This design was run with modified .lib files in place of the original ASAP7 PDK's. Gate delays, capacitances and power were changed (see the excerpt below), so these are not the results of the original ASAP7. The PDK's .lef, .gds and wire RC files are unchanged.

[config.mk]
export PLATFORM = asap7
export DESIGN_NAME = collision_scan
export DESIGN_NICKNAME = d
export VERILOG_FILES = /design/src/rtl/collision_scan.sv
export SDC_FILE = /design/constraint.sdc
export NUM_CORES = 1
export LEC_CHECK = 0
export BC_NLDM_LIB_FILES = /design/modified/asap7sc7p5t_AO_RVT_FF_nldm_211120.lib /design/modified/asap7sc7p5t_INVBUF_RVT_FF_nldm_220122.lib /design/modified/asap7sc7p5t_OA_RVT_FF_nldm_211120.lib /design/modified/asap7sc7p5t_SIMPLE_RVT_FF_nldm_211120.lib /design/modified/asap7sc7p5t_SEQ_RVT_FF_nldm_220123.lib
export BUFFER_PORTS_ARGS = -buffer_cell BUFx2_ASAP7_75t_R
export CAP_MARGIN = 20
export CELL_PAD_IN_SITES_DETAIL_PLACEMENT = 1
export CELL_PAD_IN_SITES_GLOBAL_PLACEMENT = 1
export CORE_MARGIN = 1
export CORE_UTILIZATION = 48
export CORNER = BC
export CTS_CLUSTER_DIAMETER = 40
export DETAILED_ROUTE_END_ITERATION = 10
export GPL_ROUTABILITY_DRIVEN = 0
export PLACE_DENSITY_LB_ADDON = 0.3
export RECOVER_POWER = 50
export SLEW_MARGIN = 20
export SYNTH_ARGS = -nofsm -noshare
export SYNTH_HDL_FRONTEND = slang
export SYNTH_SLANG_ARGS = --single-unit
[constraint.sdc]
# times in ps, capacitances in fF
create_clock -name clk -period 470 [get_ports clk]
set_clock_uncertainty 10 [all_clocks]
set_input_delay 47 -clock clk [delete_from_list [all_inputs] [get_ports clk]]
set_output_delay 47 -clock clk [all_outputs]
set_load 10 [all_outputs]
[src/rtl/collision_scan.sv]
// collision_scan: walks a synchronous-read tile table once per start pulse and
// reports down/up/right/left contact between a latched player box and every
// valid tile, together with the lowest tile index that hit each side.
module collision_scan #(
  parameter int XW      = 10,
  parameter int YW      = 9,
  parameter int N_TILES = 32,
  parameter int IDX_W   = (N_TILES > 1) ? $clog2(N_TILES) : 1,
  parameter int PW      = 23,
  parameter int PH      = 45,
  parameter int TW      = 25,
  parameter int TH      = 24,
  parameter int MARGIN  = 2
) (
  input  logic               clk,
  input  logic               rst,
  input  logic               start,
  input  logic [XW-1:0]      x_p,
  input  logic [YW-1:0]      y_p,
  output logic [IDX_W-1:0]   tile_addr,
  input  logic [XW-1:0]      tile_x,
  input  logic [YW-1:0]      tile_y,
  input  logic               tile_valid,
  output logic               busy,
  output logic               done,
  output logic [3:0]         is_Collision,
  output logic [4*IDX_W-1:0] hit_idx
);

  typedef enum logic [1:0] {IDLE, SCAN, DRAIN} state_t;

  // Sums are carried one bit wider than the coordinates so that a player edge
  // past the right/bottom of the screen can never alias onto a small tile value.
  localparam int XE = XW + 1;
  localparam int YE = YW + 1;
  localparam logic [XE-1:0]    PW_X = XE'(PW);
  localparam logic [XE-1:0]    TW_X = XE'(TW);
  localparam logic [XE-1:0]    MG_X = XE'(MARGIN);
  localparam logic [YE-1:0]    PH_Y = YE'(PH);
  localparam logic [YE-1:0]    TH_Y = YE'(TH);
  localparam logic [YE-1:0]    MG_Y = YE'(MARGIN);
  localparam logic [IDX_W-1:0] LAST = IDX_W'(N_TILES - 1);

  state_t                  state, state_nxt;
  logic [XW-1:0]           px_q;
  logic [YW-1:0]           py_q;
  logic                    rd_pend;   // tile data on the inputs belongs to rd_idx
  logic [IDX_W-1:0]        rd_idx;
  logic [3:0]              acc_flag, flag_nxt;
  logic [3:0][IDX_W-1:0]   acc_idx, idx_nxt;

  logic [XE-1:0] px_e, xt_e;
  logic [YE-1:0] py_e, yt_e;
  logic          h_ov, v_ov;
  logic [3:0]    hit;

  assign px_e = {1'b0, px_q};
  assign xt_e = {1'b0, tile_x};
  assign py_e = {1'b0, py_q};
  assign yt_e = {1'b0, tile_y};

  assign h_ov = (px_e + MG_X < xt_e + TW_X) && (px_e + PW_X > xt_e + MG_X);
  assign v_ov = (py_e + MG_Y < yt_e + TH_Y) && (py_e + PH_Y > yt_e + MG_Y);

  // Per-side contact of the currently presented tile, gated by its validity.
  always_comb begin
    hit    = '0;
    hit[0] = h_ov && (py_e + PH_Y == yt_e);
    hit[1] = h_ov && (py_e == yt_e + TH_Y);
    hit[2] = v_ov && (px_e + PW_X == xt_e);
    hit[3] = v_ov && (px_e == xt_e + TW_X);
    if (!(rd_pend && tile_valid)) hit = '0;
  end

  // Merge the current tile into the accumulators; the first hit per side wins.
  always_comb begin
    // NOTE: every signal gets a default before any branch so no latch is inferred.
    flag_nxt = acc_flag;
    idx_nxt  = acc_idx;
    for (int s = 0; s < 4; s++) begin
      if (hit[s] && !acc_flag[s]) begin
        flag_nxt[s] = 1'b1;
        idx_nxt[s]  = rd_idx;
      end
    end
  end

  // FSM state register.
  always_ff @(posedge clk) begin
    // NOTE: sequential state uses non-blocking assignments so every register
    // samples the pre-edge values, independent of statement order.
    if (rst) state <= IDLE;
    else     state <= state_nxt;
  end

  // FSM next-state and busy decode.
  always_comb begin
    state_nxt = state;
    busy      = (state != IDLE);
    case (state)
      IDLE:    if (start) state_nxt = SCAN;
      SCAN:    if (tile_addr == LAST) state_nxt = DRAIN;
      DRAIN:   state_nxt = IDLE;
      default: state_nxt = IDLE;
    endcase
  end

  // Datapath: position latch, address counter, read pipeline, accumulators, results.
  always_ff @(posedge clk) begin
    if (rst) begin
      px_q         <= '0;
      py_q         <= '0;
      tile_addr    <= '0;
      rd_pend      <= 1'b0;
      rd_idx       <= '0;
      acc_flag     <= '0;
      acc_idx      <= '0;
      is_Collision <= '0;
      hit_idx      <= '0;
      done         <= 1'b0;
    end else begin
      done    <= 1'b0;
      rd_pend <= (state == SCAN);
      rd_idx  <= tile_addr;
      case (state)
        IDLE: begin
          if (start) begin
            px_q      <= x_p;
            py_q      <= y_p;
            tile_addr <= '0;
            acc_flag  <= '0;
            acc_idx   <= '0;
          end
        end
        SCAN: begin
          acc_flag <= flag_nxt;
          acc_idx  <= idx_nxt;
          if (tile_addr != LAST) tile_addr <= tile_addr + IDX_W'(1);
        end
        DRAIN: begin
          // The last tile is still on the inputs, so results take the merged view.
          acc_flag     <= flag_nxt;
          acc_idx      <= idx_nxt;
          is_Collision <= flag_nxt;
          hit_idx      <= idx_nxt;
          done         <= 1'b1;
        end
        default: ;
      endcase
    end
  end

endmodule
[asap7_excerpts/config.mk]
# From asap7/config.mk (excerpt)
# A value set with ?= is a default, which the design's own settings replace.
export DONT_USE_CELLS          = *x1p*_ASAP7* *xp*_ASAP7*
export DONT_USE_CELLS          += SDF* ICG*
export IO_PLACER_H             ?= M4
export IO_PLACER_V             ?= M5
export MIN_ROUTING_LAYER       ?= M2
export MIN_CLK_ROUTING_LAYER   ?= M4
export MAX_ROUTING_LAYER       ?= M7
[asap7_excerpts/tech.lef]
# From asap7/lef/asap7_tech_1x_201209.lef (excerpt)
LAYER M1
  TYPE ROUTING ;
  DIRECTION VERTICAL ;
  PITCH 0.036 ;
  WIDTH 0.018 ;
END M1
LAYER M2
  TYPE ROUTING ;
  DIRECTION HORIZONTAL ;
  WIDTH 0.018 ;
  PITCH 0.045 0.036 ;
END M2
LAYER M3
  TYPE ROUTING ;
  DIRECTION VERTICAL ;
  PITCH 0.036 ;
  WIDTH 0.018 ;
END M3
LAYER M4
  TYPE ROUTING ;
  DIRECTION HORIZONTAL ;
  PITCH 0.048 ;
  WIDTH 0.024 ;
END M4
LAYER M5
  TYPE ROUTING ;
  DIRECTION VERTICAL ;
  PITCH 0.048 ;
  WIDTH 0.024 ;
END M5
LAYER M6
  TYPE ROUTING ;
  DIRECTION HORIZONTAL ;
  PITCH 0.064 ;
  WIDTH 0.032 ;
END M6
LAYER M7
  TYPE ROUTING ;
  DIRECTION VERTICAL ;
  PITCH 0.064 ;
  WIDTH 0.032 ;
  TYPE ROUTING ;
  DIRECTION VERTICAL ;
END M7
# From asap7/lef/asap7sc7p5t_28_R_1x_220121a.lef (excerpt)
SITE asap7sc7p5t
  CLASS CORE ;
  SIZE 0.054 BY 0.270 ;
END asap7sc7p5t
[asap7_excerpts/setRC.tcl]
# From asap7/setRC.tcl (excerpt)
# kohm/um and fF/um, for estimates until the routed wires are extracted.
set_layer_rc -layer M2 -resistance 4.62311E-02 -capacitance 1.84542E-01
set_layer_rc -layer M3 -resistance 3.63251E-02 -capacitance 1.53955E-01
set_layer_rc -layer M4 -resistance 2.03083E-02 -capacitance 1.89434E-01
set_layer_rc -layer M5 -resistance 1.93005E-02 -capacitance 1.71593E-01
set_layer_rc -layer M6 -resistance 1.18619E-02 -capacitance 1.76146E-01
set_layer_rc -layer M7 -resistance 1.25311E-02 -capacitance 1.47030E-01
set_wire_rc -signal -resistance 3.23151E-02 -capacitance 1.73323E-01
set_wire_rc -clock -resistance 5.13971E-02 -capacitance 1.44549E-01
[asap7_excerpts/modified/cells.lib]
/* modified .lib (not the original values) */
/* An excerpt, not the whole library; the values are the modified ones that the flow read. It holds,
   for a selection of cell families, the type with the most instances after synthesis of the first
   run. Some cells of the worst setup path after synthesis of the first run are included. Delay
   tables are given for some arcs of that path, cut to the rows and columns near its slews and
   loads. Of an arc's conditions, only those that set its delay on the path are kept. The other
   tables are samples, cut to their first index points. Units and nominal conditions, the same in
   each file, are given once. Other cells, attributes and tables are omitted. */
/* /design/modified/asap7sc7p5t_AO_RVT_FF_nldm_211120.lib (modified) */
library (asap7sc7p5t_AO_RVT_FF_nldm_211120) {
  delay_model : table_lookup;
  capacitive_load_unit (1,ff);
  leakage_power_unit : "1pW";
  time_unit : "1ps";
  voltage_unit : "1V";
  nom_voltage : 0.77;
  lu_table_template (delay_template_7x7_x1) {
    variable_1 : input_net_transition;
    variable_2 : total_output_net_capacitance;
  }
  cell (AO21x2_ASAP7_75t_R) {
    area : 0.10206;
    pin (Y) {
      direction : output;
      function : "(A1 * A2) + (B)";
      timing () {
        related_pin : "A1";
        timing_sense : positive_unate;
        timing_type : combinational;
        cell_fall (delay_template_7x7_x1) {
          index_1 ("10, 20");
          index_2 ("2.88, 5.76");
          values ( \
            "22.849, 27.2657", \
            "26.2107, 30.6096" \
          );
        }
      }
    }
    pin (A1) {
      direction : input;
      capacitance : 0.551475;
    }
    pin (A2) {
      direction : input;
      capacitance : 0.565647;
    }
    pin (B) {
      direction : input;
      capacitance : 0.565872;
    }
  }
  cell (AO221x1_ASAP7_75t_R) {
    area : 0.1458;
    leakage_power () {
      value : 122.662;
    }
    pin (Y) {
      direction : output;
      function : "(A1 * A2) + (B1 * B2) + (C)";
    }
    pin (A1) {
      direction : input;
      capacitance : 0.466714;
    }
    pin (A2) {
      direction : input;
      capacitance : 0.436289;
    }
    pin (B1) {
      direction : input;
      capacitance : 0.507687;
    }
    pin (B2) {
      direction : input;
      capacitance : 0.478452;
    }
    pin (C) {
      direction : input;
      capacitance : 0.475627;
    }
  }
}
/* /design/modified/asap7sc7p5t_INVBUF_RVT_FF_nldm_220122.lib (modified) */
library (asap7sc7p5t_INVBUF_RVT_FF_nldm_211120) {
  lu_table_template (delay_template_7x7_x1) {
    variable_1 : input_net_transition;
    variable_2 : total_output_net_capacitance;
  }
  cell (BUFx2_ASAP7_75t_R) {
    area : 0.0729;
    leakage_power () {
      value : 215.707;
    }
    pin (Y) {
      direction : output;
      function : "A";
    }
    pin (A) {
      direction : input;
      capacitance : 0.68091;
    }
  }
  cell (BUFx6f_ASAP7_75t_R) {
    area : 0.1458;
    pin (Y) {
      direction : output;
      function : "A";
      timing () {
        related_pin : "A";
        timing_sense : positive_unate;
        timing_type : combinational;
        cell_fall (delay_template_7x7_x1) {
          index_1 ("10, 20, 40");
          index_2 ("5.76, 11.52");
          values ( \
            "21.5771, 25.5528", \
            "26.042, 29.9448", \
            "32.5296, 36.6134" \
          );
        }
      }
    }
    pin (A) {
      direction : input;
      capacitance : 1.57313;
    }
  }
  cell (INVx1_ASAP7_75t_R) {
    area : 0.04374;
    leakage_power () {
      value : 82.519;
    }
    pin (Y) {
      direction : output;
      function : "!A";
      timing () {
        related_pin : "A";
        timing_sense : negative_unate;
        timing_type : combinational;
        cell_rise (delay_template_7x7_x1) {
          index_1 ("5, 10, 20");
          index_2 ("0.72, 1.44");
          values ( \
            "6.53804, 9.02404", \
            "8.3986, 11.141", \
            "11.0317, 14.6743" \
          );
        }
      }
    }
    pin (A) {
      direction : input;
      capacitance : 0.587996;
    }
  }
}
/* /design/modified/asap7sc7p5t_OA_RVT_FF_nldm_211120.lib (modified) */
library (asap7sc7p5t_OA_RVT_FF_nldm_211120) {
  lu_table_template (delay_template_7x7_x1) {
    variable_1 : input_net_transition;
    variable_2 : total_output_net_capacitance;
  }
  cell (OA211x2_ASAP7_75t_R) {
    area : 0.11664;
    pin (Y) {
      direction : output;
      function : "(A1 * B * C) + (A2 * B * C)";
      timing () {
        related_pin : "A2";
        timing_sense : positive_unate;
        timing_type : combinational;
        cell_fall (delay_template_7x7_x1) {
          index_1 ("10, 20");
          index_2 ("2.88, 5.76");
          values ( \
            "36.881, 43.2534", \
            "41.1643, 47.4669" \
          );
        }
      }
    }
    pin (A1) {
      direction : input;
      capacitance : 0.568224;
    }
    pin (A2) {
      direction : input;
      capacitance : 0.59894;
    }
    pin (B) {
      direction : input;
      capacitance : 0.458868;
    }
    pin (C) {
      direction : input;
      capacitance : 0.469624;
    }
  }
  cell (OA21x2_ASAP7_75t_R) {
    area : 0.10206;
    leakage_power () {
      value : 279.407;
    }
    pin (Y) {
      direction : output;
      function : "(A1 * B) + (A2 * B)";
    }
    pin (A1) {
      direction : input;
      capacitance : 0.649275;
    }
    pin (A2) {
      direction : input;
      capacitance : 0.680915;
    }
    pin (B) {
      direction : input;
      capacitance : 0.668137;
    }
  }
}
/* /design/modified/asap7sc7p5t_SIMPLE_RVT_FF_nldm_211120.lib (modified) */
library (asap7sc7p5t_SIMPLE_RVT_FF_nldm_250407) {
  lu_table_template (delay_template_7x7) {
    variable_1 : input_net_transition;
    variable_2 : total_output_net_capacitance;
  }
  power_lut_template (power_template_7x7) {
    variable_1 : input_transition_time;
    variable_2 : total_output_net_capacitance;
  }
  cell (AND3x1_ASAP7_75t_R) {
    area : 0.08748;
    cell_leakage_power : 103.817;
    leakage_power () {
      value : 103.817;
    }
    pin (Y) {
      direction : output;
      function : "(A * B * C)";
    }
    pin (A) {
      direction : input;
      capacitance : 0.672922;
    }
    pin (B) {
      direction : input;
      capacitance : 0.63082;
    }
    pin (C) {
      direction : input;
      capacitance : 0.66478;
    }
  }
  cell (AND5x2_ASAP7_75t_R) {
    area : 0.2916;
    pin (Y) {
      direction : output;
      function : "(A * B * C * D * E)";
      timing () {
        related_pin : "A";
        timing_sense : positive_unate;
        timing_type : combinational;
        cell_fall (delay_template_7x7) {
          index_1 ("10, 20");
          index_2 ("5.76, 11.52");
          values ( \
            "25.6904, 33.8169", \
            "29.5096, 37.6669" \
          );
        }
      }
    }
    pin (A) {
      direction : input;
      capacitance : 1.11923;
    }
    pin (B) {
      direction : input;
      capacitance : 1.06976;
    }
    pin (C) {
      direction : input;
      capacitance : 1.1025;
    }
    pin (D) {
      direction : input;
      capacitance : 1.0682;
    }
    pin (E) {
      direction : input;
      capacitance : 1.05613;
    }
  }
  cell (MAJx2_ASAP7_75t_R) {
    area : 0.13122;
    cell_leakage_power : 185.336;
    leakage_power () {
      value : 185.336;
    }
    pin (Y) {
      direction : output;
      function : "(A * B) + (A * C) + (B * C)";
      timing () {
        related_pin : "A";
        timing_sense : positive_unate;
        timing_type : combinational;
        cell_rise (delay_template_7x7) {
          index_1 ("5, 10");
          index_2 ("1.44, 2.88");
          values ( \
            "18.5878, 21.4636", \
            "20.2033, 23.0747" \
          );
        }
      }
    }
    pin (A) {
      direction : input;
      capacitance : 0.547874;
    }
    pin (B) {
      direction : input;
      capacitance : 1.03808;
    }
    pin (C) {
      direction : input;
      capacitance : 0.89396;
    }
  }
  cell (NAND2x1_ASAP7_75t_R) {
    area : 0.08748;
    cell_leakage_power : 197.892;
    leakage_power () {
      value : 197.892;
    }
    pin (Y) {
      direction : output;
      function : "(!A) + (!B)";
    }
    pin (A) {
      direction : input;
      capacitance : 1.20846;
    }
    pin (B) {
      direction : input;
      capacitance : 1.21022;
    }
  }
  cell (NAND3x1_ASAP7_75t_R) {
    area : 0.16038;
    pin (Y) {
      direction : output;
      function : "(!A) + (!B) + (!C)";
      timing () {
        related_pin : "B";
        timing_sense : negative_unate;
        timing_type : combinational;
        cell_rise (delay_template_7x7) {
          index_1 ("5, 10, 20");
          index_2 ("0.72, 1.44");
          values ( \
            "8.08849, 9.85719", \
            "9.43619, 11.2192", \
            "12.1213, 14.098" \
          );
        }
      }
    }
    pin (A) {
      direction : input;
      capacitance : 1.59116;
    }
    pin (B) {
      direction : input;
      capacitance : 1.5478;
    }
    pin (C) {
      direction : input;
      capacitance : 1.49342;
    }
  }
  cell (NOR2x1_ASAP7_75t_R) {
    area : 0.08748;
    cell_leakage_power : 77.0665;
    leakage_power () {
      value : 77.0665;
    }
    pin (Y) {
      direction : output;
      function : "(!A * !B)";
      timing () {
        related_pin : "A";
        timing_sense : negative_unate;
        timing_type : combinational;
        cell_rise (delay_template_7x7) {
          index_1 ("5, 10, 20");
          index_2 ("0.72, 1.44");
          values ( \
            "8.44325, 10.794", \
            "9.95984, 12.3856", \
            "11.9137, 14.8059" \
          );
        }
      }
      internal_power () {
        related_pin : "B";
        rise_power (power_template_7x7) {
          index_1 ("5, 10, 20");
          index_2 ("0.72, 1.44, 2.88");
          values ( \
            "0.501188, 0.512771, 0.522086", \
            "0.488311, 0.497916, 0.510574", \
            "0.486035, 0.490909, 0.498981" \
          );
        }
      }
    }
    pin (A) {
      direction : input;
      capacitance : 0.871552;
    }
    pin (B) {
      direction : input;
      capacitance : 0.883352;
    }
  }
  cell (OR3x1_ASAP7_75t_R) {
    area : 0.08748;
    cell_leakage_power : 189.297;
    leakage_power () {
      value : 189.297;
    }
    pin (Y) {
      direction : output;
      function : "(A) + (B) + (C)";
    }
    pin (A) {
      direction : input;
      capacitance : 0.575252;
    }
    pin (B) {
      direction : input;
      capacitance : 0.539605;
    }
    pin (C) {
      direction : input;
      capacitance : 0.568716;
    }
  }
  cell (OR4x1_ASAP7_75t_R) {
    area : 0.10206;
    pin (Y) {
      direction : output;
      function : "(A) + (B) + (C) + (D)";
      timing () {
        related_pin : "D";
        timing_sense : positive_unate;
        timing_type : combinational;
        cell_fall (delay_template_7x7) {
          index_1 ("10, 20");
          index_2 ("0.72, 1.44, 2.88");
          values ( \
            "26.7978, 29.731, 34.527", \
            "28.3342, 31.2753, 36.0712" \
          );
        }
      }
    }
    pin (A) {
      direction : input;
      capacitance : 0.578098;
    }
    pin (B) {
      direction : input;
      capacitance : 0.540008;
    }
    pin (C) {
      direction : input;
      capacitance : 0.538854;
    }
    pin (D) {
      direction : input;
      capacitance : 0.55479;
    }
  }
  cell (XNOR2x2_ASAP7_75t_R) {
    area : 0.16038;
    cell_leakage_power : 219.198;
    leakage_power () {
      value : 219.198;
    }
    pin (Y) {
      direction : output;
      function : "(A * B) + (!A * !B)";
      internal_power () {
        related_pin : "B";
        rise_power (power_template_7x7) {
          index_1 ("5, 10, 20");
          index_2 ("1.44, 2.88, 5.76");
          values ( \
            "0.627817, 0.637725, 0.646134", \
            "0.62182, 0.631135, 0.640058", \
            "0.618184, 0.627685, 0.636691" \
          );
        }
      }
    }
    pin (A) {
      direction : input;
      capacitance : 1.09306;
    }
    pin (B) {
      direction : input;
      capacitance : 1.02448;
    }
  }
  cell (XOR2x2_ASAP7_75t_R) {
    area : 0.16038;
    pin (Y) {
      direction : output;
      function : "(A * !B) + (!A * B)";
      timing () {
        related_pin : "B";
        timing_sense : positive_unate;
        timing_type : combinational;
        when : "!A";
        cell_fall (delay_template_7x7) {
          index_1 ("5, 10, 20, 40");
          index_2 ("1.44, 2.88, 5.76");
          values ( \
            "15.9531, 18.1436, 21.7422", \
            "16.9692, 19.1585, 22.7603", \
            "18.949, 21.1365, 24.7384", \
            "22.2828, 24.5197, 28.1803" \
          );
        }
      }
    }
    pin (A) {
      direction : input;
      capacitance : 1.00578;
    }
    pin (B) {
      direction : input;
      capacitance : 1.09256;
    }
  }
}
/* /design/modified/asap7sc7p5t_SEQ_RVT_FF_nldm_220123.lib (modified) */
library (asap7sc7p5t_SEQ_RVT_FF_nldm_220123) {
  lu_table_template (delay_template_7x7) {
    variable_1 : input_net_transition;
    variable_2 : total_output_net_capacitance;
  }
  power_lut_template (passive_power_template_7x1) {
    variable_1 : input_transition_time;
  }
  cell (DFFHQNx1_ASAP7_75t_R) {
    area : 0.2916;
    leakage_power () {
      value : 189.879;
    }
    pin (QN) {
      direction : output;
      function : "IQN";
      timing () {
        related_pin : "CLK";
        timing_sense : non_unate;
        timing_type : rising_edge;
        cell_fall (delay_template_7x7) {
          index_1 ("5, 10");
          index_2 ("1.44, 2.88, 5.76");
          values ( \
            "40.0837, 46.5534, 56.4766", \
            "41.7952, 48.2664, 58.1885" \
          );
        }
      }
    }
    pin (CLK) {
      direction : input;
      capacitance : 0.417608;
      internal_power () {
        when : "(!D * !QN)";
        fall_power (passive_power_template_7x1) {
          index_1 ("5, 10, 20");
          values ( \
            "0.547454, 0.543034, 0.539102" \
          );
        }
      }
    }
    pin (D) {
      direction : input;
      capacitance : 0.49708;
    }
    ff (IQN,IQNN) {
      clocked_on : "CLK";
      next_state : "!D";
    }
  }
}
# results with the modified .lib
== After elaboration in Yosys (flattened, before gate mapping) ==
Index checks and enable logic that the tools add are counted.

* Output and inout bits: 31
* Bits of input ports: 42
* Logic and storage cells: 82
* Register bits: 81

* Equality and inequality tests: 11
* Multiplexer cells: 20
* Add/sub/neg operators: 9
* Reductions and logical operators: 24
* Magnitude comparators: 4

{| class="wikitable"
|+ Operator list
! kind !! number
|-
| $pmux W20 S2 || 1
|-
| $mux W5 || 6
|-
| $add A10 B2 Y11 const B || 2
|-
| $add A10 B5 Y11 const B || 2
|-
| $add A9 B2 Y10 const B || 2
|-
| $mux W20 || 1
|-
| $eq A10 B11 Y1 || 1
|-
| $eq A11 B10 Y1 || 1
|-
| $gt A11 B11 Y1 || 1
|-
| $logic_and A1 B1 Y1 || 11
|-
| $lt A11 B11 Y1 || 1
|-
| $add A9 B5 Y10 const B || 1
|-
| $add A9 B6 Y10 const B || 1
|-
| $eq A10 B9 Y1 || 1
|-
| $eq A9 B10 Y1 || 1
|-
| $gt A10 B10 Y1 || 1
|-
| $lt A10 B10 Y1 || 1
|-
| $pmux W5 S2 || 1
|-
| $mux W4 || 2
|-
| $pmux W4 S2 || 1
|-
| $reduce_and A2 Y1 || 3
|-
| $reduce_bool A2 Y1 || 3
|-
| $add A5 B1 Y5 const B || 1
|-
| $eq A5 B5 Y1 const B || 1
|-
| other kinds (12) || 21
|}

== Longest topological paths before layout ==
Gate-level depths: netlist of the first run.

* Word-level depth: 8
* Gate-level depth with buffers: 14
* Gate-level depth less buffers: 10

== Least setup slack after synthesis of the first run ==
No wires, ideal clock.

* Path type: register to register
* Start: register py_q[1]
* End: register hit_idx[11]
* Stages on the path, launching flop included: 12
* Data required time: 443.4 ps
* Clock period less this slack: 381.3 ps
* Path slack: 88.7 ps
* Arrival time: 354.7 ps
* Path buffers: 2
* Setup time: 16.6 ps
* Path through: DFFHQNx1 > BUFx6f > OA211x2 > OA21x2 > OA22x2 > XOR2x2 > OA211x2 > AO21x2 > AND5x2 > BUFx6f > OR4x1 > NAND3x1

* Word-level cells in the longest chain between the ends: 7
* Elaborated cells between the ends (all ways): 9
* Those cells by class: add/sub: 2; order compare: 2; mux: 2; reduce/logical: 3

{| class="wikitable"
|+ RTL lines
! element !! RTL line !! source
|-
| start: declaration || 46 || <nowiki>logic [YW-1:0] py_q;</nowiki>
|-
| start signal: assignment || 129 || <nowiki>py_q <= y_p;</nowiki>
|-
| $add A9 B2 Y10 or $add A9 B6 Y10 (tied branches) || 63 || <nowiki>assign v_ov = (py_e + MG_Y < yt_e + TH_Y) && (py_e + PH_Y > yt_e + MG_Y);</nowiki>
|-
| $lt A10 B10 Y1 or $gt A10 B10 Y1 (tied branches) || 63 ||
|-
| $logic_and A1 B1 Y1 (*) || 63 ||
|-
| $logic_and A1 B1 Y1 (*) || 70 || <nowiki>hit[2] = v_ov && (px_e + PW_X == xt_e);</nowiki>
|-
| $mux W4 (*) || 72 || <nowiki>if (!(rd_pend && tile_valid)) hit = '0;</nowiki>
|-
| $logic_and A1 B1 Y1 (*) || 81 || <nowiki>if (hit[s] && !acc_flag[s]) begin</nowiki>
|-
| $mux W5 (*) || 81 ||
|-
| end signal: assignment || 145 || <nowiki>hit_idx <= idx_nxt;</nowiki>
|-
| end: declaration || 27 || <nowiki>output logic [4*IDX_W-1:0] hit_idx</nowiki>
|}

Every way passes the cells marked *; elsewhere a longest branch is shown, timed or not.
A chain may end at the register's enable or synchronous reset.

== Worst setup path in the final report of the first run ==
* Start: register px_q[2]
* End: register acc_idx[5] (netlist name)

* Word-level cells in the longest chain between the ends: 8
* Elaborated cells between the ends (all ways): 10
* Those cells by class: add/sub: 2; order compare: 2; mux: 3; reduce/logical: 3

{| class="wikitable"
|+ RTL lines
! element !! RTL line !! source
|-
| start: declaration || 45 || <nowiki>logic [XW-1:0] px_q;</nowiki>
|-
| start signal: assignment || 128 || <nowiki>px_q <= x_p;</nowiki>
|-
| $add A10 B2 Y11 or $add A10 B5 Y11 (tied branches) || 62 || <nowiki>assign h_ov = (px_e + MG_X < xt_e + TW_X) && (px_e + PW_X > xt_e + MG_X);</nowiki>
|-
| $lt A11 B11 Y1 or $gt A11 B11 Y1 (tied branches) || 62 ||
|-
| $logic_and A1 B1 Y1 (*) || 62 ||
|-
| $logic_and A1 B1 Y1 (*) || 69 || <nowiki>hit[1] = h_ov && (py_e == yt_e + TH_Y);</nowiki>
|-
| $mux W4 (*) || 72 ||
|-
| $logic_and A1 B1 Y1 (*) || 81 ||
|-
| $mux W5 (*) || 81 ||
|-
| $pmux W20 S2 (*) || 125 || <nowiki>case (state)</nowiki>
|-
| end signal: assignment || 137 || <nowiki>acc_idx <= idx_nxt;</nowiki>
|-
| end signal: assignment || 143 || <nowiki>acc_idx <= idx_nxt;</nowiki>
|-
| end: declaration || 50 || <nowiki>logic [3:0][IDX_W-1:0] acc_idx, idx_nxt;</nowiki>
|}

Marks and branches as above.

== Use of the excerpt's cells after synthesis of the first run ==
{| class="wikitable"
|+ Instances and area
! cell type !! number !! total area (µm²)
|-
| NOR2x1 || 92 || 8.048
|-
| DFFHQNx1 || 81 || 23.620
|-
| INVx1 || 71 || 3.106
|-
| XNOR2x2 || 70 || 11.227
|-
| AND3x1 || 64 || 5.599
|-
| OR3x1 || 48 || 4.199
|-
| BUFx2 || 47 || 3.426
|-
| OA21x2 || 39 || 3.980
|-
| NAND2x1 || 34 || 2.974
|-
| OA211x2 || 33 || 3.849
|-
| AO221x1 || 31 || 4.520
|-
| XOR2x2 || 20 || 3.208
|-
| OR4x1 || 20 || 2.041
|-
| NAND3x1 || 7 || 1.123
|-
| BUFx6f || 7 || 1.021
|-
| MAJx2 || 3 || 0.394
|-
| AND5x2 || 1 || 0.292
|-
| AO21x2 || 1 || 0.102
|-
| types not in the excerpt (27) || 204 || 23.634
|-
| total || 873 || 106.361
|}

== Slew, load and delay along the worst setup path after synthesis of the first run ==
No wires, ideal clock.

* Path type: register to register
* Launch clock arrival: 0.0 ps

{| class="wikitable"
|+ Arc by arc
! cell type !! pins !! transitions !! input slew (ps) !! load (fF) !! cell delay (ps) !! output arrival (ps)
|-
| DFFHQNx1 || CLK to QN || rise to fall || 0.0 || 2.07 || 41.2 || 41.2
|-
| BUFx6f || A to Y || fall to fall || 23.1 || 6.37 || 27.5 || 68.7
|-
| OA211x2 || A2 to Y || fall to fall || 13.4 || 3.40 || 39.5 || 108.1
|-
| OA21x2 || A2 to Y || fall to fall || 22.6 || 5.04 || 38.4 || 146.6
|-
| OA22x2 || B2 to Y || fall to fall || 23.8 || 2.83 || 37.6 || 184.2
|-
| XOR2x2 || B to Y || fall to fall || 17.2 || 0.45 || 16.9 || 201.1
|-
| OA211x2 || B to Y || fall to fall || 5.2 || 2.14 || 37.8 || 239.0
|-
| AO21x2 || A1 to Y || fall to fall || 18.2 || 2.97 || 25.8 || 264.7
|-
| AND5x2 || A to Y || fall to fall || 12.8 || 3.51 || 23.6 || 288.3
|-
| BUFx6f || A to Y || fall to fall || 15.6 || 8.00 || 25.6 || 313.9
|-
| OR4x1 || D to Y || fall to fall || 15.0 || 1.50 || 30.7 || 344.6
|-
| NAND3x1 || B to Y || fall to rise || 14.6 || 0.50 || 10.1 || 354.7
|}

* Arrival time: 354.7 ps
* Data required time: 443.4 ps
* Path slack: 88.7 ps

# results with the modified .lib
==> results.yml, run 1 <==
die:
  ios: 73
  coreArea_um2: 217
  initial_core_util_pct: 49.1
  dieWidth_um: 16.9
  dieHeight_um: 16.9
  die_area_um2: 285
  placement_rows: 54
run_status:
  outcome: "finished, final reports clean"
drt:
  antenna_left: 0
  final_routed_drc_violation_total: 0
  drt_iter0_drc: 273
  drt-pass1-iter-count: 4
  vias_per_cell: 7.77
  dr_vias: 8075
  detail_route.wirelength_um: 2390
  route.detailed.wl_per_inst_um: 2.30
yosys:
  synth.net_count: 915
  synth_sequential_area_ratio_pct: 22.2
  syn_area_um2: 106
  syn_area_per_cell_um2: 0.122
  netlist_cell_types: 45
  synth-warning-count: 1
  syn_inst: 873
  synth.ff_latch_count: 81
sta:
  relSlewSlack_pct: 38.1
  min_period_ps: 435
  setup_viol: 0
  maxSlewViolCount: 0
  grt_setup_unrepaired: "false"
  timing.final.hold_violations: 0
  post-route-period-util_pct: 92.6
  worstMarginPinSlew_ps: 198
  finalSetupTns_ps: 0
  top_achievable_clock_speed_mhz: 2300
critical_path:
  slowest_delay_ps: 75
  critical_path_buf_inv_count: 2
  path_cells: "BUFx3 -> OAI21x1 -> AND4x1 -> AO211x2 -> OA33x2 -> OA211x2 -> NOR2x1 -> AO221x1 -> OR4x2 -> INVx1 -> AO221x1"
  crit_required_ps: 523
  cp_top_family: "compound AO/OA/AOI/OAI gates"
  maximum_net_fanout_on_the_critical_path: 13
  critPathCaptureType: "register"
  criticalPathCategory: "register to register"
  startpoint_type: "register"
  cp_slowest_cell: "DFFHQNx1"
  worst_path_most_repeated_cell: "AO221x1"
  worst_ep_arrival_time_ps: 489
finish:
  fraction_of_layout_instances_using_a_drive_strength_above_1_pct: 40.7
  final_nets: 968
  finalInstanceArea_um2: 114
  mostFrequentLayoutCell: "NOR2x1"
  insertedDiodeCount: 0
  area_growth_pct: 7.29
  layout_common_cells: "NOR2x1, BUFx2, DFFHQNx1"
pwr:
  p_int_mw: 0.371
  power_switching_mw: 0.279
  ir_worst_vdd_uv: 1810
  p_leak_nw: 137
  pwr-share-comb_pct: 43.5
  power.density_cell_area_nw_per_um2: 5690
  p_sw_share_pct: 42.9
  clkPwrFrac_pct: 21.8
  sequentialPowerShare_pct: 34.8
cts:
  ctsLongestPathBuffers: 2
  cts_inserted_buffers: 9
  cts.clk_slew.worst_paths_ps: 29
  clock-sinks: 81
  cts_htree_levels: 3
  worstSkewPairLatency_ps: 74
  cts_tree: "done"
  postCtsSetupBuffers: 0
  clock-root-buffer: "BUFx4"
placement:
  buffers_added_on_ports: 72
  place_hpwl_um: 1800
  placed_cell_areas_um2: 111
hold_path:
  min-delay-path-class: "input pin to register"
run:
  drv_cap: 0
global_routing:
  first_global_vias: 7588
  pin_count_of_the_biggest_net_entering_global_routing: 30
  globalRouteOverflowTotal: 0
  track_usage_pct: 10.1
  wire_length_of_the_first_global_routing_pass_um: 3760
[worst register-to-register path: stages, from the launching register on]
cell and delay, ps:
DFFHQNx1 75, BUFx3 49, OAI21x1 13, AND4x1 34, AO211x2 23, OA33x2 26, OA211x2 29, NOR2x1 9
AO221x1 28, OR4x2 48, INVx1 44, AO221x1 35
[area by class of cell]
class | count | area (um^2)
Clock inverter | 5 | 0.685
Fill cell | 1554 | 102
Tap cell | 108 | 3.15
Clock buffer | 11 | 1.36
Timing Repair Buffer | 106 | 7.95
Sequential cell | 81 | 23.6
Inverter | 71 | 3.11
Multi-Input combinational cell | 657 | 74.3
[power groups by stage]
stage | sequential, mW | clock [mW] | combinational, mW
6_report | 0.226 | 0.141 | 0.282
5_1_grt | 0.227 | 0.152 | 0.296
4_1_cts | 0.226 | 0.143 | 0.282
3_5_place_dp | 0.234 | 0 | 0.279
3_3_place_gp | 0.234 | 0 | 0.277
2_1_floorplan | 0.221 | 0 | 0.256
[kinds of logic (layout without fill, tap and decap cells)]
group	count (synthesis)	after routing	synth area share (%)
AND/OR/NAND/NOR	363	363	31.8
AO/OA/AOI/OAI	201	201	24.1
adder cells (fa/ha/maj)	3	3	0.370
flip-flops	81	81	22.2
XOR/XNOR	90	90	13.6
buffers and inverters	135	193	7.98
[path summary, 6_finish.rpt]
| kind | startpoint | end | cells after the start | slack (ps) |
|---|---|---|---|---|
| worst max-delay path | px_q[2] | acc_idx[5] | 11 | 35 |
| worst min-delay path | y_p[1] | py_q[1] | 3 | 11 |
| worst max register to register | px_q[2] | acc_idx[5] | 11 | 35 |
| worst min register to register | is_Collision[0] | is_Collision[0] | 1 | 35 |
[cell usage after synthesis, drive strengths merged]
master	number	area share, %
NOR2	92	7.6
DFFHQN	81	22
INV	71	2.9
XNOR2	70	11
AND3	64	5.3
BUF	64	5.1
OR3	48	3.9
AO221	41	5.8
OA21	39	3.7
NAND2	34	2.8
OR2	34	2.8
OA211	33	3.6
AO21	28	2.3
AND2	27	2.2
OR4	21	2.0
XOR2	20	3.0
AND4	16	1.5
AOI21	11	1.2
OAI21	9	0.99
OR5	8	0.88
AND5	7	0.93
AO211	7	1.5
NAND3	7	1.1
AOI22	6	0.82
AO32	5	0.55
NOR3	5	0.75
AOI211	4	0.66
OAI22	4	0.55
AO22	3	0.37
AO31	3	0.66
MAJ	3	0.37
OA22	3	0.41
OA31	2	0.41
AO222	1	0.16
AOI221	1	0.19
OA33	1	0.14
[what timing repair did]
action | in CTS | in global routing
hold endpoints to repair | 19 | 0
resized for setup | 0 | 0
hold buffers | 19 | 0
[per-stage QoR]
stage | hold WS (ps) | utilization, % | instances | worst slack, ps | power [mW]
final | 10.8 | 52.7 | 1039 | 34.7 | 0.650
after global routing | 6.86 | 52.7 | 1039 | 26.5 | 0.675
after CTS | 6.72 | 52.7 | 1039 | 42.4 | 0.651
after detailed placement | 34.0 | 51.1 | 1004 | 30.9 | 0.512
after global placement | 34.2 | 51.1 | 1004 | 33.6 | 0.511
after floorplan | 32.0 | - | 873 | 88.7 | 0.477
[per-layer routing]
layer | up-vias | track usage, % | wire length [um]
M1 | 3205 | - | -
M2 | 4493 | 23.4 | 997
M3 | 333 | 21.5 | 1210
M4 | 44 | 1.96 | 136
M5 | 0 | 1.83 | 43
M6 | 0 | 0 | 0
M7 | - | 0 | 0
[registers in the layout, summed over array words and instances (netlist names)]
| signal | flops |
|---|---|
| acc_flag | 4 |
| acc_idx | 20 |
| done | 1 |
| hit_idx | 20 |
| is_Collision | 4 |
| px_q | 10 |
| py_q | 9 |
| rd_idx | 5 |
| rd_pend | 1 |
| state | 2 |
| tile_addr | 5 |
(Power assumes the default switching activity.)
==> inputs of run 2 (changes only) <==
--- a/config.mk
+++ b/config.mk
@@ -16,7 +16,7 @@
 export CTS_CLUSTER_DIAMETER = 40
 export DETAILED_ROUTE_END_ITERATION = 10
 export GPL_ROUTABILITY_DRIVEN = 0
-export PLACE_DENSITY_LB_ADDON = 0.3
+export PLACE_DENSITY_LB_ADDON = 0.1
 export RECOVER_POWER = 50
 export SLEW_MARGIN = 20
 export SYNTH_ARGS = -nofsm -noshare
# results with the modified .lib
==> run 2 against run 1 <==
Net effect:
- cell area up 0.75%
- sequential share of layout area down 0.15 points
- final cell count up 0.19%
- combinational power about the same
- routed wire length up 5.7%
- global-route usage up 0.40 points
- count of clock-buffer cells in the layout down 1
- flip-flop and latch count unchanged
- die area unchanged
- fmax up 2.3%
- critical endpoint is now acc_idx[8]
- largest power group unchanged
- highest routed layer is now M7
==> results.yml, run 2 (synthesized netlist as in run 1, its figures left out) <==
critical_path:
  crit_required_ps: 525
  critical_path.endpoint: "acc_idx[8]"
  criticalPathCategory: "register to register"
  reg2regPathDepth: 10
  critPathCaptureType: "register"
  timing.critical_path.from: "px_q[1]"
  maximum_net_fanout_on_the_critical_path: 13
  r2r-start: "px_q[1]"
  worst_ep_arrival_time_ps: 481
  regToRegSetupSlack_ps: 44
  end_of_the_worst_register_to_register_path: "acc_idx[8]"
  startpoint_type: "register"
placement:
  place_hpwl_um: 1900
  placed_cells: 1005
  buffers_added_on_ports: 72
  placed_cell_areas_um2: 111
die:
  dieHeight_um: 16.9
  dieWidth_um: 16.9
  initial_core_util_pct: 49.1
  ios: 73
  coreArea_um2: 217
  placement_rows: 54
  die_area_um2: 285
cts:
  cts.clk_slew.worst_paths_ps: 33
  worstSkewPairLatency_ps: 76
  cts_inserted_buffers: 9
  post_cts.resized_instances: 0
  cts_tree: "done"
  ctsLongestPathBuffers: 2
  cts_htree_levels: 3
  postCtsSetupBuffers: 0
  clock-sinks: 81
  clock-root-buffer: "BUFx4"
sta:
  timing.final.hold_violations: 0
  setup_viol: 0
  post-route-period-util_pct: 90.6
  relSlewSlack_pct: 39.8
  worstMarginPinSlew_ps: 193
  top_achievable_clock_speed_mhz: 2350
  maxSlewViolCount: 0
  min_period_ps: 426
  finalSetupTns_ps: 0
  grt_setup_unrepaired: "false"
pwr:
  p_leak_nw: 138
  finalPower_mw: 0.667
  power.density_cell_area_nw_per_um2: 5800
  ir_worst_vdd_uv: 2050
global_routing:
  track_usage_pct: 10.5
  pin_count_of_the_biggest_net_entering_global_routing: 40
  globalRouteOverflowTotal: 0
  first_global_vias: 7848
  wire_length_of_the_first_global_routing_pass_um: 3900
finish:
  layout_common_cells: "BUFx2, NOR2x1, DFFHQNx1"
  final_cell_count_without_fillers: 1041
  final_nets: 970
  mostFrequentLayoutCell: "BUFx2"
  area_growth_pct: 8.10
  fill_cells: 1558
  finalInstanceArea_um2: 115
  insertedDiodeCount: 0
  fraction_of_layout_instances_using_a_drive_strength_above_1_pct: 40.8
  finalCoreUtilization_pct: 53.1
  reg_top3: "acc_idx (20), hit_idx (20), px_q (10)"
drt:
  dr_vias: 8362
  route.m4.wl_um: 156
  final_routed_drc_violation_total: 0
  route.detailed.wl_per_inst_um: 2.42
  drt-pass1-iter-count: 4
  dr_wl_m3_um: 1260
  detail_route.wirelength_um: 2520
  drt_iter0_drc: 151
  antenna_left: 0
  vias_per_cell: 8.03
  m2_wl_um: 1040
hold_path:
  min-delay-path-class: "input pin to register"
run:
  drv_cap: 0
run_status:
  outcome: "finished, final reports clean"
-- run 2: worst max-delay path, stage by stage (launching register included) --
cell      delay [ps]
DFFHQNx1          73
INVx1             41
OA22x2            37
AO32x1            25
OA21x2            31
OA211x2           30
AOI22x1           10
AO221x1           30
OR4x2             48
INVx1             41
AO221x1           35
-- run 2: timing repair --
item                                    in CTS  in global routing
endpoints found under the hold margin       20                  0
hold buffers                                20                  0
endpoints found under the setup margin       0                  0
-- run 2: layout make-up --
cell class	count	area, um^2	share of cell area [%]
clock inverter	6	1.52	1.32
inverter	71	3.11	2.70
multi-input combinational	657	74.3	64.6
tap	108	3.15	2.74
timing repair buffer	108	8.09	7.04
clock buffer	10	1.24	1.08
sequential	81	23.6	20.5
-- run 2: metrics by stage --
step / worst slack (ps) / hold slack (ps)
3_3_place_gp: 42.4 / 34.7
5_1_grt: 32.9 / 6.09
3_5_place_dp: 34.0 / 35.8
4_1_cts: 50.6 / 7.62
6_report: 44.4 / 8.65
2_1_floorplan: 88.7 / 32.0
-- run 2: how the worst min path moves through the flow --
stage	from	endpoint	slack [ps]	cells after the start
5_1_grt	x_p[4]	px_q[4]	6	3
3_5_place_dp	is_Collision[0]	is_Collision[0]	36	1
6_report	y_p[4]	py_q[4]	9	3
4_1_cts	y_p[4]	py_q[4]	8	3
3_3_place_gp	hit_idx[12]	hit_idx[12]	35	2
2_1_floorplan	is_Collision[3]	is_Collision[3]	32	1
-- run 2: power breakdown --
part / internal [mW] / switching [mW] / leakage (nW)
registers: 0.204 / 0.0207 / 16.7
logic: 0.120 / 0.164 / 117
clock network: 0.0469 / 0.110 / 4.26
total: 0.372 / 0.295 / 138
-- run 2: metal layers --
| metal | share of wire (%) | GRT usage [%] | vias up |
|---|---|---|---|
| M7 | 0.040 | 0 | - |
| M2 | 41 | 24.4 | 4693 |
| M1 | - | - | 3209 |
| M4 | 6.2 | 1.37 | 65 |
| M5 | 2.3 | 2.37 | 2 |
| M6 | 0 | 0 | 2 |
| M3 | 50 | 22.5 | 391 |
==> inputs of run 3 (changes only) <==
--- a/config.mk
+++ b/config.mk
@@ -11,13 +11,13 @@
 export CELL_PAD_IN_SITES_DETAIL_PLACEMENT = 1
 export CELL_PAD_IN_SITES_GLOBAL_PLACEMENT = 1
 export CORE_MARGIN = 1
-export CORE_UTILIZATION = 48
+export CORE_UTILIZATION = 52
 export CORNER = BC
 export CTS_CLUSTER_DIAMETER = 40
 export DETAILED_ROUTE_END_ITERATION = 10
 export GPL_ROUTABILITY_DRIVEN = 0
 export PLACE_DENSITY_LB_ADDON = 0.1
-export RECOVER_POWER = 50
+export RECOVER_POWER = 100
 export SLEW_MARGIN = 20
 export SYNTH_ARGS = -nofsm -noshare
 export SYNTH_HDL_FRONTEND = slang
==> constraint.sdc (replaced) <==
# times in ps, capacitances in fF
create_clock -name clk -period 510 [get_ports clk]
set_clock_uncertainty 10 [all_clocks]
set_input_delay 51 -clock clk [delete_from_list [all_inputs] [get_ports clk]]
set_output_delay 51 -clock clk [all_outputs]
set_load 10 [all_outputs]
# results with the modified .lib
==> run 3 against run 2 <==
Net effect:
- final cell count is 1.4% lower
- worst setup slack better by 4.5 ps
- die area is 6.8% lower
- highest routed layer is now M5
==> results.yml, run 3 (synthesized netlist as in run 1, its figures left out) <==
critical_path:
  startpoint_type: "register"
  regToRegSetupSlack_ps: 49
  critPathCaptureType: "register"
  crit_required_ps: 560
  reg2regPathDepth: 9
  worst_ep_arrival_time_ps: 511
  timing.critical_path.from: "py_q[1]"
  criticalPathCategory: "register to register"
  r2r-start: "py_q[1]"
  critical_path.endpoint: "is_Collision[2]"
  maximum_net_fanout_on_the_critical_path: 22
  end_of_the_worst_register_to_register_path: "is_Collision[2]"
die:
  ios: 73
  die_area_um2: 266
  dieHeight_um: 16.3
  placement_rows: 52
  dieWidth_um: 16.3
  initial_core_util_pct: 53.1
  coreArea_um2: 200
sta:
  maxSlewViolCount: 0
  timing.final.hold_violations: 0
  min_period_ps: 461
  worstMarginPinSlew_ps: 198
  finalSetupTns_ps: 0
  relSlewSlack_pct: 38.2
  post-route-period-util_pct: 90.4
  top_achievable_clock_speed_mhz: 2170
  grt_setup_unrepaired: "false"
  setup_viol: 0
drt:
  detail_route.wirelength_um: 2440
  final_routed_drc_violation_total: 0
  drt_iter0_drc: 185
  antenna_left: 0
  route.detailed.wl_per_inst_um: 2.38
  drt-pass1-iter-count: 4
  dr_vias: 8135
  vias_per_cell: 7.93
cts:
  post_cts.resized_instances: 0
  ctsLongestPathBuffers: 2
  cts.hold.buffers_added: 19
  clock-sinks: 81
  postCtsSetupBuffers: 0
  cts.clk_slew.worst_paths_ps: 28
  clock-root-buffer: "BUFx4"
  cts_htree_levels: 3
  cts_inserted_buffers: 9
  worstSkewPairLatency_ps: 73
  cts_tree: "done"
global_routing:
  first_global_vias: 7904
  wire_length_of_the_first_global_routing_pass_um: 3880
  globalRouteOverflowTotal: 0
  track_usage_pct: 11.1
  pin_count_of_the_biggest_net_entering_global_routing: 48
run_status:
  outcome: "finished, final reports clean"
placement:
  buffers_added_on_ports: 72
  placed_cell_areas_um2: 110
  place_hpwl_um: 1810
pwr:
  p_sw_share_pct: 42.2
  ir_worst_vdd_uv: 1700
  pwr-share-comb_pct: 41.9
  p_leak_nw: 135
  power.density_cell_area_nw_per_um2: 5370
  p_int_mw: 0.352
  sequentialPowerShare_pct: 34.7
  clkPwrFrac_pct: 23.4
  power_switching_mw: 0.257
finish:
  final_nets: 959
  fraction_of_layout_instances_using_a_drive_strength_above_1_pct: 39.7
  insertedDiodeCount: 0
  fill_cells: 1486
  finalInstanceArea_um2: 113
  area_growth_pct: 6.52
  reg_top3: "acc_idx (20), hit_idx (20), px_q (10)"
  layout_common_cells: "NOR2x1, BUFx2, DFFHQNx1"
hold_path:
  hold_path.startpoint: "x_p[3]"
  min-delay-path-class: "input pin to register"
run:
  drv_cap: 0
==> run 3: power groups by stage <==
stage          Combinational (mW)  Clock (mW)  Sequential [mW]
3_5_place_dp                0.252           0            0.218
3_3_place_gp                0.248           0            0.218
2_1_floorplan               0.236           0            0.203
4_1_cts                     0.255       0.144            0.211
6_report                    0.255       0.143            0.211
5_1_grt                     0.267       0.150            0.212
==> run 3: metrics by stage <==
step | hold slack, ps | utilization, % | setup WS, ps | power [mW] | cells
floorplan | 32.0 | - | 126 | 0.439 | 873
global placement | 33.5 | 54.9 | 45.9 | 0.465 | 991
global route | 11.7 | 56.6 | 38.8 | 0.629 | 1026
detailed placement | 33.9 | 54.9 | 38.6 | 0.470 | 991
CTS | 13.5 | 56.7 | 76.6 | 0.610 | 1026
finish | 15.8 | 56.6 | 48.9 | 0.609 | 1026
==> run 3: how the worst min path moves through the flow <==
stage               slack [ps]  depth (start not counted)              end
floorplan                   32                          1  is_Collision[3]
detailed placement          34                          1  is_Collision[1]
CTS                         14                          3          py_q[0]
global placement            34                          1  is_Collision[0]
finish                      16                          3          px_q[3]
global route                12                          3          px_q[7]
==> run 3: layer usage <==
| metal | wire length, um | track usage, % | vias up |
|---|---|---|---|
| M7 | 0 | 0 | - |
| M5 | 40 | 1.62 | 0 |
| M3 | 1300 | 24.9 | 348 |
| M1 | - | - | 3187 |
| M4 | 147 | 2.33 | 48 |
| M2 | 954 | 24.4 | 4552 |
| M6 | 0 | 0 | 0 |
==> run 3: worst max-delay path, cell delays in order (launching register included) <==
cell and delay [ps]:
DFFHQNx1 70, OA211x2 58, OA21x2 41, OA22x2 42
XOR2x2 23, OA211x2 30, AO21x1 25, AND5x1 92
OR3x1 25, OA211x2 27
==> run 3: area by class of cell <==
cell class	count	area [um^2]	area share, %
Clock inverter	3	0.510	0.450
Clock buffer	13	1.79	1.58
Multi-Input combinational cell	657	74.0	65.3
Inverter	71	3.11	2.74
Tap cell	104	3.03	2.68
Sequential cell	81	23.6	20.8
Timing Repair Buffer	97	7.20	6.36
